`src/rtl/systolic_array_4x4_pkg.sv`:
```
// rtl/systolic_array_4x4_pkg.sv - shared sizes and result-bus field indexing for the 4x4 systolic array
package systolic_array_4x4_pkg;

  localparam int N      = 4;
  localparam int DATA_W = 4;
  localparam int ACC_W  = 10;
  localparam int OUT_W  = N * N * ACC_W;

  // Low bit of PE(i,j)'s accumulator within the flat result bus.
  function automatic int field_lo(input int i, input int j);
    return (N * i + j) * ACC_W;
  endfunction

endpackage

```
`src/rtl/systolic_array_4x4_pe.sv`:
```
// rtl/systolic_array_4x4_pe.sv - one processing element: multiply-accumulate in place, forward operands right/down
module systolic_pe
  import systolic_array_4x4_pkg::*;
(
  input  logic              clk,
  input  logic              res,
  input  logic [DATA_W-1:0] a_in,
  input  logic [DATA_W-1:0] b_in,
  output logic [DATA_W-1:0] a_out,
  output logic [DATA_W-1:0] b_out,
  output logic [ACC_W-1:0]  acc
);

  logic [2*DATA_W-1:0] prod;

  assign prod = a_in * b_in;

  // Reset branch never looks at a_in/b_in, so undriven operands cannot leak into state.
  always_ff @(posedge clk) begin
    if (!res) begin
      acc   <= '0;
      a_out <= '0;
      b_out <= '0;
    end else begin
      acc   <= acc + ACC_W'(prod);
      a_out <= a_in;
      b_out <= b_in;
    end
  end

endmodule

```
`src/rtl/systolic_array_4x4.sv`:
```
// rtl/systolic_array_4x4.sv - 4x4 output-stationary systolic array, C = A x B on unsigned 4-bit elements
module systolic_array_4x4
  import systolic_array_4x4_pkg::*;
(
  input  logic              clk,
  input  logic              res,
  input  logic [DATA_W-1:0] a0,
  input  logic [DATA_W-1:0] a1,
  input  logic [DATA_W-1:0] a2,
  input  logic [DATA_W-1:0] a3,
  input  logic [DATA_W-1:0] b0,
  input  logic [DATA_W-1:0] b1,
  input  logic [DATA_W-1:0] b2,
  input  logic [DATA_W-1:0] b3,
  output logic [OUT_W-1:0]  out
);

  logic [DATA_W-1:0] a_row [N];
  logic [DATA_W-1:0] b_col [N];

  // a_h[i][j] is the a operand seen by PE(i,j); column N is the right-edge spill.
  logic [DATA_W-1:0] a_h [N][N+1];
  logic [DATA_W-1:0] b_v [N+1][N];
  logic [ACC_W-1:0]  acc [N][N];

  assign a_row[0] = a0;
  assign a_row[1] = a1;
  assign a_row[2] = a2;
  assign a_row[3] = a3;
  assign b_col[0] = b0;
  assign b_col[1] = b1;
  assign b_col[2] = b2;
  assign b_col[3] = b3;

  for (genvar e = 0; e < N; e++) begin : g_edge
    assign a_h[e][0] = a_row[e];
    assign b_v[0][e] = b_col[e];
  end

  for (genvar gi = 0; gi < N; gi++) begin : g_row
    for (genvar gj = 0; gj < N; gj++) begin : g_col
      systolic_pe u_pe (
        .clk   (clk),
        .res   (res),
        .a_in  (a_h[gi][gj]),
        .b_in  (b_v[gi][gj]),
        .a_out (a_h[gi][gj+1]),
        .b_out (b_v[gi+1][gj]),
        .acc   (acc[gi][gj])
      );

      assign out[field_lo(gi, gj) +: ACC_W] = acc[gi][gj];
    end
  end

endmodule

```
`config.mk`:
```
export PLATFORM = ihp-sg13g2
export DESIGN_NAME = systolic_array_4x4
export DESIGN_NICKNAME = d
export VERILOG_FILES = /design/src/rtl/systolic_array_4x4_pkg.sv /design/src/rtl/systolic_array_4x4_pe.sv /design/src/rtl/systolic_array_4x4.sv
export SDC_FILE = /design/constraint.sdc
export NUM_CORES = 1
export LEC_CHECK = 0
export BUFFER_PORTS_ARGS = -buffer_cell sg13g2_buf_4
export CELL_PAD_IN_SITES_DETAIL_PLACEMENT = 1
export CELL_PAD_IN_SITES_GLOBAL_PLACEMENT = 2
export CORE_AREA = 18 18 362 365
export DETAILED_ROUTE_END_ITERATION = 16
export DIE_AREA = 0 0 380 383
export PLACE_DENSITY = 0.85
export SETUP_SLACK_MARGIN = 0.5
export SLEW_MARGIN = 20
export SYNTH_ARGS = -nofsm -noshare
export SYNTH_HDL_FRONTEND = slang
export SYNTH_SLANG_ARGS = --single-unit
```
`constraint.sdc`:
```
create_clock -name clk -period 6.7 [get_ports clk]
set_input_delay 0.335 -clock clk [delete_from_list [all_inputs] [get_ports clk]]
set_output_delay 0.335 -clock clk [all_outputs]
set_load 0.02 [all_outputs]
```
* Word-level counts from Yosys, hierarchy flattened
Cells that the tools add are included.
** Storage, ports and cells
- Bits in registers :: 256
- Input bits :: 34
- Output and inout port bits :: 160
- Logic and storage cells :: 72
** Operators by class
- Add/subtract/negate cells :: 16
- $mul :: 16
** Operator list (count)
- 10-bit by 8-bit adder with 10-bit output :: 16
- 4-bit by 4-bit multiplier with 8-bit output :: 16

* Depth between registers and ports, before layout
Gate-level depths: netlist of run 1.
- Word-level depth :: 2
- Depth in mapped cells :: 19
- Gate-level depth less buffers :: 13

* Hierarchy
A second synthesis of run 1 with hierarchy kept.
** Unflattened totals
- Cell total of the unflattened synthesis :: 4048
- Area total of the unflattened synthesis :: 54748.9 um^2
** Modules (own cells, without submodules)
- systolic_pe :: times used 16, cells an instance 253, area an instance 3421.8 um^2

* Worst setup path after synthesis of run 1
OpenSTA, ideal clock, no wires.
- Path kind :: input-to-reg
- Start point :: input port b1[1]
- End point :: register g_row[0].g_col[1].u_pe.acc[9]
- Arrival :: 2.367 ns
- Required time :: 6.578 ns
- Setup slack :: 4.211 ns
- Stages :: 18
- Buffers on the path :: 5
- Cell sequence :: buf_4 and4_1 buf_1 and2_1 a221oi_1 buf_2 o21ai_1 mux2_1 buf_2 nand2_1 a21o_1 a221oi_1 buf_8 nor2_1 a221oi_1 a22oi_1 nor4_1 mux2_1
** Between the ends
- Cells in the longest elaborated chain, start to end :: 2
** Ends and longest elaborated chain
- from (decl) :: RTL line systolic_array_4x4.sv:12 : input logic [DATA_W-1:0] b1,
- 4-bit by 4-bit multiplier with 8-bit output :: RTL line systolic_array_4x4_pe.sv:16 : assign prod = a_in * b_in;
- 10-bit by 8-bit adder with 10-bit output :: RTL line systolic_array_4x4_pe.sv:25 : acc <= acc + ACC_W'(prod);
- to (signal assigned) :: RTL line systolic_array_4x4_pe.sv:25
- to (decl) :: RTL line systolic_array_4x4_pe.sv:11 : output logic [ACC_W-1:0] acc
No other way between the ends.
A chain may end at the register's enable or synchronous reset.

* Final worst setup path of run 1
- Start point :: register g_row[0].g_col[0].u_pe.a_out[2]
- End point :: register g_row[0].g_col[1].u_pe.acc[9]
** Between the ends
- Cells in the longest elaborated chain, start to end :: 2
** Ends and longest elaborated chain
- from (decl) :: RTL line systolic_array_4x4_pe.sv:9 : output logic [DATA_W-1:0] a_out,
- from (signal assigned) :: RTL line systolic_array_4x4_pe.sv:26 : a_out <= a_in;
- 4-bit by 4-bit multiplier with 8-bit output :: RTL line systolic_array_4x4_pe.sv:16
- 10-bit by 8-bit adder with 10-bit output :: RTL line systolic_array_4x4_pe.sv:25
No other way between the ends.

==> Implementation_results.wiki, run 1 <==
{| class="wikitable"
! Metric !! Value
|-
| Outcome || completed
|-
| Yosys warnings || 1
|-
| Std cell rows || 91
|-
| Relative max-transition margin || 79.1%
|-
| Leading cell types by total area after synthesis || sg13g2_dfrbpq_1, sg13g2_xnor2_1, sg13g2_nor2_1, sg13g2_o21ai_1, sg13g2_nand2_1
|-
| Count of nets left with antenna violations after detail routing || 0
|-
| DIE AREA || 146000 sq um
|-
| Mean instance size in the synthesized netlist || 12.3 sq um
|-
| Final number of hold-violating endpoints || 0
|-
| IO Count || 194
|-
| Routability Congestion || 0.494
|-
| Detailed Route Iter0 Violations || 1052
|-
| Area growth from synthesis to layout || 7.27%
|-
| Pre-Repair DR Iteration Count || 5
|-
| Worst clock skew on the final layout || 0.0105 ns
|-
| Worst supply voltage drop on vdd || 3350 uV
|-
| Post-CTS Hold Buffers || 0
|-
| Half-perimeter wire length of the detailed placement result || 85300 um
|-
| Number of instances resized during post-cts repair || 0
|-
| Initial Util || 41.7%
|-
| Delay of the slowest cell on the worst path || 0.32 ns
|-
| Areal power density over the cells || 83.7 nW/um^2
|-
| Total wirelength of the detailed-routed design || 106000 um
|-
| CP required || 6.86 ns
|-
| Antenna violations before repair || 1
|-
| Unrepaired setup endpoints after global routing || no
|-
| Share of the synthesized area in the top cell type || 25.4%
|-
| X dimension of the die || 380 um
|-
| Count of mapped cells out of synthesis || 4021
|-
| Startpoint type of the worst setup path || register
|-
| CTS sink cnt || 256
|-
| Share of the cycle needed by the critical path after routing || 46.3%
|-
| Seq/Total Area, Yosys || 25.4%
|-
| Highest fanout seen on the critical path || 6
|-
| Post-CTS setup-driven buffer insertion count || 0
|-
| Maximum buffer depth of the clock tree || 3
|-
| Final routed DRC violation total || 0
|-
| Via count of the first global-routing pass || 26600
|-
| Overall routing resource usage || 9.31%
|-
| Reported max-cap violation count || 0
|-
| Cell type contributing the most total cell area after synthesis || sg13g2_dfrbpq_1
|-
| Number of buffers inserted by port buffering || 193
|-
| Final net count || 4261
|-
| H-tree depth reported by CTS || 3
|-
| Final number of max-transition violations || 0
|-
| CTS root buffer || sg13g2_buf_16
|-
| Clock latency on the worst-skew pair || 0.28 ns
|-
| Type of the worst setup path || register to register
|-
| Worst min path class || input port to register
|-
| Final sum of negative setup slack || 0 ns
|-
| Largest net degree at the start of global routing || 9
|-
| Measured slew at the worst slew-check pin || 0.524 ns
|-
| Average wire per cell in the routed design || 25.0 um
|-
| Max-fanout violation count || 0
|-
| Leftover overflow at the end of global routing || 0
|-
| Data arrival time of the critical path || 3.26 ns
|-
| Height of the chip || 383 um
|-
| Layout cell share with drive strength beyond 1 || 6.13%
|-
| # Taps || 0
|-
| Post-synthesis cell area || 49300 sq um
|-
| Synthesized flop and latch total || 256
|-
| Clock-pin slew on the worst setup and hold paths || 0.03 ns
|-
| Wire length of the first global-routing pass || 170000 um
|-
| Pleak || 3910 nW
|-
| Final count of negative-setup-slack endpoints || 0
|-
| Register-to-Register Setup Slack || 3.60 ns
|-
| Critical Path Sink Type || register
|-
| Fin crit period || 3.10 ns
|-
| Standard cell core area || 118000 sq um
|-
| Vias per Instance || 6.02
|-
| Cell variety after synth || 35
|-
| Fin util || 44.8%
|-
| Cts bufs inserted || 41
|-
| Total via count after detailed routing || 25400
|-
| Top FF cell, synth || sg13g2_dfrbpq_1
|-
| Cell at the slowest stage of the critical path || sg13g2_a221oi_1
|-
| FMAX || 323 MHz
|-
| Clock tree from TritonCTS || done
|-
| Critical Path, Cell by Cell || buf_1, buf_1, and2_1, o21ai_1, a221oi_1, a21o_1, mux2_1, nand2_1, a21o_1, a221oi_1, buf_1, nor2_1, a221oi_1, a22oi_1, nor4_1, mux2_1
|}
## through the flow
stage | total power, mW | instance area, sq um | setup slack [ns] | hold slack (ns) | instances
finish | 4.43 | 52900 | 3.60 | 0.226 | 4226
global route | 4.63 | 52900 | 3.33 | 0.160 | 4225
CTS | 4.47 | 52900 | 3.62 | 0.172 | 4225
detailed placement | 3.04 | 51100 | 3.40 | 0.267 | 4184
global placement | 3.03 | 51100 | 3.51 | 0.258 | 4184
floorplan | 2.85 | 51200 | 4.21 | 0.340 | 4276
## layer usage
metal / track usage, % / vias up / wire length, um / share of wire [%]
Metal5: 0 / - / 0 / 0
Metal4: 0 / 0 / 985 / 0.93
Metal3: 14.7 / 200 / 45400 / 43
Metal2: 23.3 / 11600 / 59400 / 56
Metal1: - / 13700 / - / -
## flip-flops by register name, indices dropped and copies added, names as in the netlist
name	cells
g_row.g_col.u_pe.b_out	48
g_row.g_col.u_pe.a_out	48
g_row.g_col.u_pe.acc	160
## critical path, delay by kind of cell (launching register included)
kind | cells | cell delay (ns)
AOI/OAI and AO/OA | 7 | 1.38
buffers and inverters | 3 | 0.55
DFF | 1 | 0.21
muxes | 2 | 0.32
and+or+nand+nor | 4 | 0.51
## area by class of cell
type                    count  area [sq um]
tie cells                 256          1860
diodes                      1          5.44
repair buffers            425          4490
flip-flops and latches    256         12500
fillers                  8803         65300
inverters                 188          1030
multi-input cells        3059         31100
clock buffers              41          1860
## power breakdown
| group | total, mW | switching, mW | internal (mW) |
|---|---|---|---|
| Sequential | 2.27 | 0.0830 | 2.19 |
| Clock | 1.41 | 0.516 | 0.892 |
| Combinational | 0.748 | 0.426 | 0.321 |
## worst paths after layout
check,to,cells after the start,startpoint
worst max-delay path,g_row[0].g_col[1].u_pe.acc[9]$_SDFF_PN0_,16,g_row[0].g_col[0].u_pe.a_out[2]$_SDFF_PN0_
worst min-delay path,g_row[2].g_col[0].u_pe.a_out[1]$_SDFF_PN0_,2,a2[1]
worst max register to register,g_row[0].g_col[1].u_pe.acc[9]$_SDFF_PN0_,16,g_row[0].g_col[0].u_pe.a_out[2]$_SDFF_PN0_
worst min register to register,g_row[3].g_col[1].u_pe.a_out[2]$_SDFF_PN0_,1,g_row[3].g_col[0].u_pe.a_out[2]$_SDFF_PN0_
## cell usage in the layout (no fill, tap or decap), types with 4 or more instances in the layout
| cell | count |
|---|---|
| sg13g2_a21o_1 | 93 |
| sg13g2_a21oi_1 | 261 |
| sg13g2_a221oi_1 | 78 |
| sg13g2_a22oi_1 | 117 |
| sg13g2_and2_1 | 180 |
| sg13g2_and3_1 | 46 |
| sg13g2_and4_1 | 16 |
| sg13g2_buf_1 | 232 |
| sg13g2_buf_16 | 41 |
| sg13g2_buf_4 | 193 |
| sg13g2_dfrbpq_1 | 256 |
| sg13g2_inv_1 | 184 |
| sg13g2_inv_2 | 4 |
| sg13g2_mux2_1 | 51 |
| sg13g2_nand2_1 | 352 |
| sg13g2_nand2_2 | 11 |
| sg13g2_nand2b_1 | 101 |
| sg13g2_nand3_1 | 111 |
| sg13g2_nand3b_1 | 69 |
| sg13g2_nand4_1 | 79 |
| sg13g2_nor2_1 | 440 |
| sg13g2_nor2b_1 | 59 |
| sg13g2_nor3_1 | 79 |
| sg13g2_nor4_1 | 26 |
| sg13g2_nor4_2 | 6 |
| sg13g2_o21ai_1 | 327 |
| sg13g2_or2_1 | 74 |
| sg13g2_or3_1 | 18 |
| sg13g2_or4_1 | 13 |
| sg13g2_tiehi | 256 |
| sg13g2_xnor2_1 | 329 |
| sg13g2_xor2_1 | 119 |
## logic make-up (layout without fill, tap and decap cells)
kind of cell | Yosys count | in the layout | synth area share, %
and+or+nand+nor | 1681 | 1681 | 29.9
buffers and inverters | 705 | 654 | 11.4
xor gates and xnor gates | 448 | 448 | 13.2
muxes | 51 | 51 | 1.88
DFF | 256 | 256 | 25.4
AOI/OAI and AO/OA | 879 | 879 | 18.2
other | 1 | 257 | 0.0147
## cell usage after synthesis, types with 13 or more instances
library cell,number
sg13g2_nor2_1,440
sg13g2_nand2_1,352
sg13g2_xnor2_1,329
sg13g2_o21ai_1,327
sg13g2_buf_1,316
sg13g2_a21oi_1,261
sg13g2_dfrbpq_1,256
sg13g2_inv_1,184
sg13g2_and2_1,180
sg13g2_buf_2,141
sg13g2_xor2_1,119
sg13g2_a22oi_1,117
sg13g2_nand3_1,111
sg13g2_nand2b_1,101
sg13g2_a21o_1,93
sg13g2_nand4_1,79
sg13g2_nor3_1,79
sg13g2_a221oi_1,78
sg13g2_or2_1,74
sg13g2_nand3b_1,69
sg13g2_nor2b_1,59
sg13g2_mux2_1,51
sg13g2_and3_1,46
sg13g2_buf_4,41
sg13g2_nor4_1,26
sg13g2_buf_8,19
sg13g2_or3_1,18
sg13g2_and4_1,16
sg13g2_or4_1,13
(Power assumes the default switching activity.)
==> run 2: changes to the inputs <==
--- a/config.mk
+++ b/config.mk
@@ -8,10 +8,10 @@
 export BUFFER_PORTS_ARGS = -buffer_cell sg13g2_buf_4
 export CELL_PAD_IN_SITES_DETAIL_PLACEMENT = 1
 export CELL_PAD_IN_SITES_GLOBAL_PLACEMENT = 2
-export CORE_AREA = 18 18 362 365
+export CORE_AREA = 18 18 395 398
 export DETAILED_ROUTE_END_ITERATION = 16
-export DIE_AREA = 0 0 380 383
-export PLACE_DENSITY = 0.85
+export DIE_AREA = 0 0 413 416
+export PLACE_DENSITY = 0.75
 export SETUP_SLACK_MARGIN = 0.5
 export SLEW_MARGIN = 20
 export SYNTH_ARGS = -nofsm -noshare
==> constraint.sdc (replaced) <==
create_clock -name clk -period 2.8 [get_ports clk]
set_input_delay 0.14 -clock clk [delete_from_list [all_inputs] [get_ports clk]]
set_output_delay 0.14 -clock clk [all_outputs]
set_load 0.02 [all_outputs]
==> run 2 against run 1 <==
First-iteration DRC count rose by 25%. Critical path depth rose by 2. Largest power group unchanged. Setup slack got worse by 3.3 ns. Sequential power rose by 140%. Sequential cell count did not move. Die area rose by 18%.
==> Implementation_results.wiki, run 2 (synthesis gave the netlist of run 1 again) <==
{| class="wikitable"
! Metric !! Value
|-
| Area growth from synthesis to layout || 18.6%
|-
| Final count of negative-setup-slack endpoints || 0 (unchanged)
|-
| Vias per Instance || 5.82 (-3.3%)
|-
| Final sum of negative setup slack || 0 ns (unchanged)
|-
| Highest fanout seen on the critical path || 6 (unchanged)
|-
| Total via count after detailed routing || 27700 (+8.9%)
|-
| Fin crit period || 2.49 ns (-0.615 ns)
|-
| Overall routing resource usage || 8.30% (-1.0 points)
|-
| Register-to-Register Setup Slack || 0.31 ns (-3.29 ns)
|-
| Wire length of the first global-routing pass || 177000 um (+4.3%)
|-
| Reported max-cap violation count || 0 (unchanged)
|-
| Unrepaired setup endpoints after global routing || yes
|-
| Leading registers by flop count || g_row.g_col.u_pe.acc (160), g_row.g_col.u_pe.a_out (48), g_row.g_col.u_pe.b_out (48)
|-
| Detailed Route Iter0 Violations || 1317 (+25%)
|-
| DIE AREA || 172000 sq um (+18%)
|-
| Area of the multi-input gates || 31800 sq um (+2.0%)
|-
| Via count of the first global-routing pass || 27500 (+3.3%)
|-
| Relative max-transition margin || 85.2% (+6.2 points)
|-
| Outcome || completed
|-
| Cts bufs inserted || 41 (unchanged)
|-
| Areal power density over the cells || 186 nW/um^2 (+120%)
|-
| CTS root buffer || sg13g2_buf_16
|-
| CP required || 2.96 ns (-3.90 ns)
|-
| Antenna violations before repair || 1 (unchanged)
|-
| Max-fanout violation count || 0 (unchanged)
|-
| Type of the worst setup path || register to register
|-
| Number of buffers inserted by port buffering || 193 (unchanged)
|-
| Count of nets left with antenna violations after detail routing || 0 (unchanged)
|-
| Final number of hold-violating endpoints || 0 (unchanged)
|-
| Final number of max-transition violations || 0 (unchanged)
|-
| Clock tree from TritonCTS || done
|-
| FMAX || 402 MHz (+25%)
|-
| Leftover overflow at the end of global routing || 0 (unchanged)
|-
| Commonest cells after routing, fill and taps aside || sg13g2_buf_1, sg13g2_nor2_1, sg13g2_xnor2_1
|-
| Top reg by flops || g_row.g_col.u_pe.acc
|-
| Largest net degree at the start of global routing || 9 (unchanged)
|-
| Worst supply voltage drop on vdd || 7300 uV (+120%)
|-
| Register area || 12700 sq um (+0.97%)
|-
| CTS sink cnt || 256 (unchanged)
|-
| Layout fillers || 10600 (+21%)
|-
| Most common cell after layout, fill and taps aside || sg13g2_buf_1
|-
| Number of antenna diodes || 0 (-1)
|-
| Clock-pin slew on the worst setup and hold paths || 0.03 ns (about the same)
|-
| Height of the chip || 416 um (+8.6%)
|-
| IO Count || 194 (unchanged)
|-
| Final net count || 4793 (+12%)
|-
| Routability Congestion || 0.488 (-1.3%)
|-
| Standard cell core area || 142000 sq um (+20%)
|-
| Measured slew at the worst slew-check pin || 0.370 ns (-0.154 ns)
|-
| H-tree depth reported by CTS || 3 (unchanged)
|-
| Worst hold slack after final layout || 0.0872 ns (-0.139 ns)
|-
| Half-perimeter wire length of the detailed placement result || 87600 um (+2.7%)
|-
| Maximum buffer depth of the clock tree || 3 (unchanged)
|-
| Worst min path class || input port to register
|-
| Largest register FFs || 160 (unchanged)
|-
| Average wire per cell in the routed design || 24.7 um (-1.2%)
|-
| Std cell rows || 100 (+9.9%)
|-
| Data arrival time of the critical path || 2.65 ns (-0.61 ns)
|-
| Post-CTS Hold Buffers || 0 (unchanged)
|-
| Pre-Repair DR Iteration Count || 4 (-1)
|-
| Critical Path Sink Type || register
|-
| Initial Util || 34.7% (-7.0 points)
|-
| Worst clock skew on the final layout || 0.0119 ns (+0.00144 ns)
|-
| Layout cell share with drive strength beyond 1 || 12.7% (+6.6 points)
|-
| Startpoint type of the worst setup path || register
|-
| Share of the cycle needed by the critical path after routing || 88.8% (+42 points)
|-
| Final routed DRC violation total || 0 (unchanged)
|-
| # Taps || 0 (unchanged)
|-
| Clock latency on the worst-skew pair || 0.28 ns (about the same)
|-
| Total wirelength of the detailed-routed design || 118000 um (+11%)
|-
| Pleak || 5070 nW (+30%)
|-
| X dimension of the die || 413 um (+8.7%)
|}
[run 2: changes by cell type in the layout (fill, tap and decap cells not counted), moves of 13 or more]
cell and change:
sg13g2_buf_1 +388, sg13g2_buf_2 +85, sg13g2_dfrbpq_1 -67, sg13g2_dfrbpq_2 +67, sg13g2_nand2_1 -48, sg13g2_nand2_2 +48
sg13g2_buf_8 +42, sg13g2_a21oi_1 -25, sg13g2_a21oi_2 +25, sg13g2_buf_4 +17, sg13g2_nor3_1 -14, sg13g2_nor3_2 +14
sg13g2_nor4_1 -13, sg13g2_nor4_2 +13
[run 2: path summary, 6_finish.rpt]
check / to / start / cells after the start
hold / removal: g_row[1].g_col[0].u_pe.a_out[3]$_SDFF_PN0_ / a1[3] / 3
setup / recovery: g_row[1].g_col[2].u_pe.acc[7]$_SDFF_PN0_ / g_row[0].g_col[2].u_pe.b_out[2]$_SDFF_PN0_ / 18
setup reg to reg: g_row[1].g_col[2].u_pe.acc[7]$_SDFF_PN0_ / g_row[0].g_col[2].u_pe.b_out[2]$_SDFF_PN0_ / 18
hold reg to reg: g_row[0].g_col[2].u_pe.acc[9]$_SDFF_PN0_ / g_row[0].g_col[2].u_pe.acc[9]$_SDFF_PN0_ / 2
[run 2: worst max-delay path, cell delays in order (launching register included)]
cell             delay [ns]
sg13g2_dfrbpq_2        0.22
sg13g2_buf_8           0.09
sg13g2_buf_4           0.09
sg13g2_nor2_1          0.04
sg13g2_a21o_1          0.11
sg13g2_a22oi_1         0.14
sg13g2_and3_1          0.17
sg13g2_o21ai_1         0.07
sg13g2_buf_4           0.09
sg13g2_buf_1           0.08
sg13g2_buf_1           0.08
sg13g2_a221oi_1        0.17
sg13g2_buf_2           0.15
sg13g2_nor4_2          0.05
sg13g2_nor4_2          0.21
sg13g2_o21ai_1         0.13
sg13g2_a21o_1          0.14
sg13g2_a221oi_1        0.16
sg13g2_mux2_1          0.19
[run 2: through the flow]
stage	setup WS (ns)	util [%]	cells	cell area, sq um	power, mW
final	0.314	41.1	4757	58500	10.9
after global routing	0.0970	41.1	4757	58500	11.4
after CTS	0.382	38.8	4450	55200	10.8
after detailed placement	0.0742	36.2	4231	51500	7.30
after global placement	0.150	36.2	4231	51500	7.28
after floorplan	0.502	-	4276	51200	6.81
[run 2: area by class of cell]
class / instances / share of cell area (%)
multi-input combinational: 3059 / 54.3
sequential: 256 / 21.6
timing repair buffer: 957 / 15.9
clock buffer: 41 / 3.18
tie: 256 / 3.18
inverter: 188 / 1.79
[run 2: power by group]
part / internal (mW) / switching [mW]
registers: 5.25 / 0.208
logic: 0.919 / 1.10
clock network: 2.13 / 1.26
total: 8.30 / 2.56
[run 2: routing by layer]
metal | track usage, % | routed length [um] | part of all wire [%]
Metal4 | 0.0735 | 1900 | 1.6
Metal2 | 22.0 | 68800 | 59
Metal3 | 12.1 | 46900 | 40
Metal5 | 0 | 0 | 0
[run 2: timing repair]
action                                  in CTS  in global routing
pin swaps                                  104                249
setup buffers                              178                307
hold endpoints to repair                     0                  0
endpoints found under the setup margin      45                 60
resized for setup                          136                244
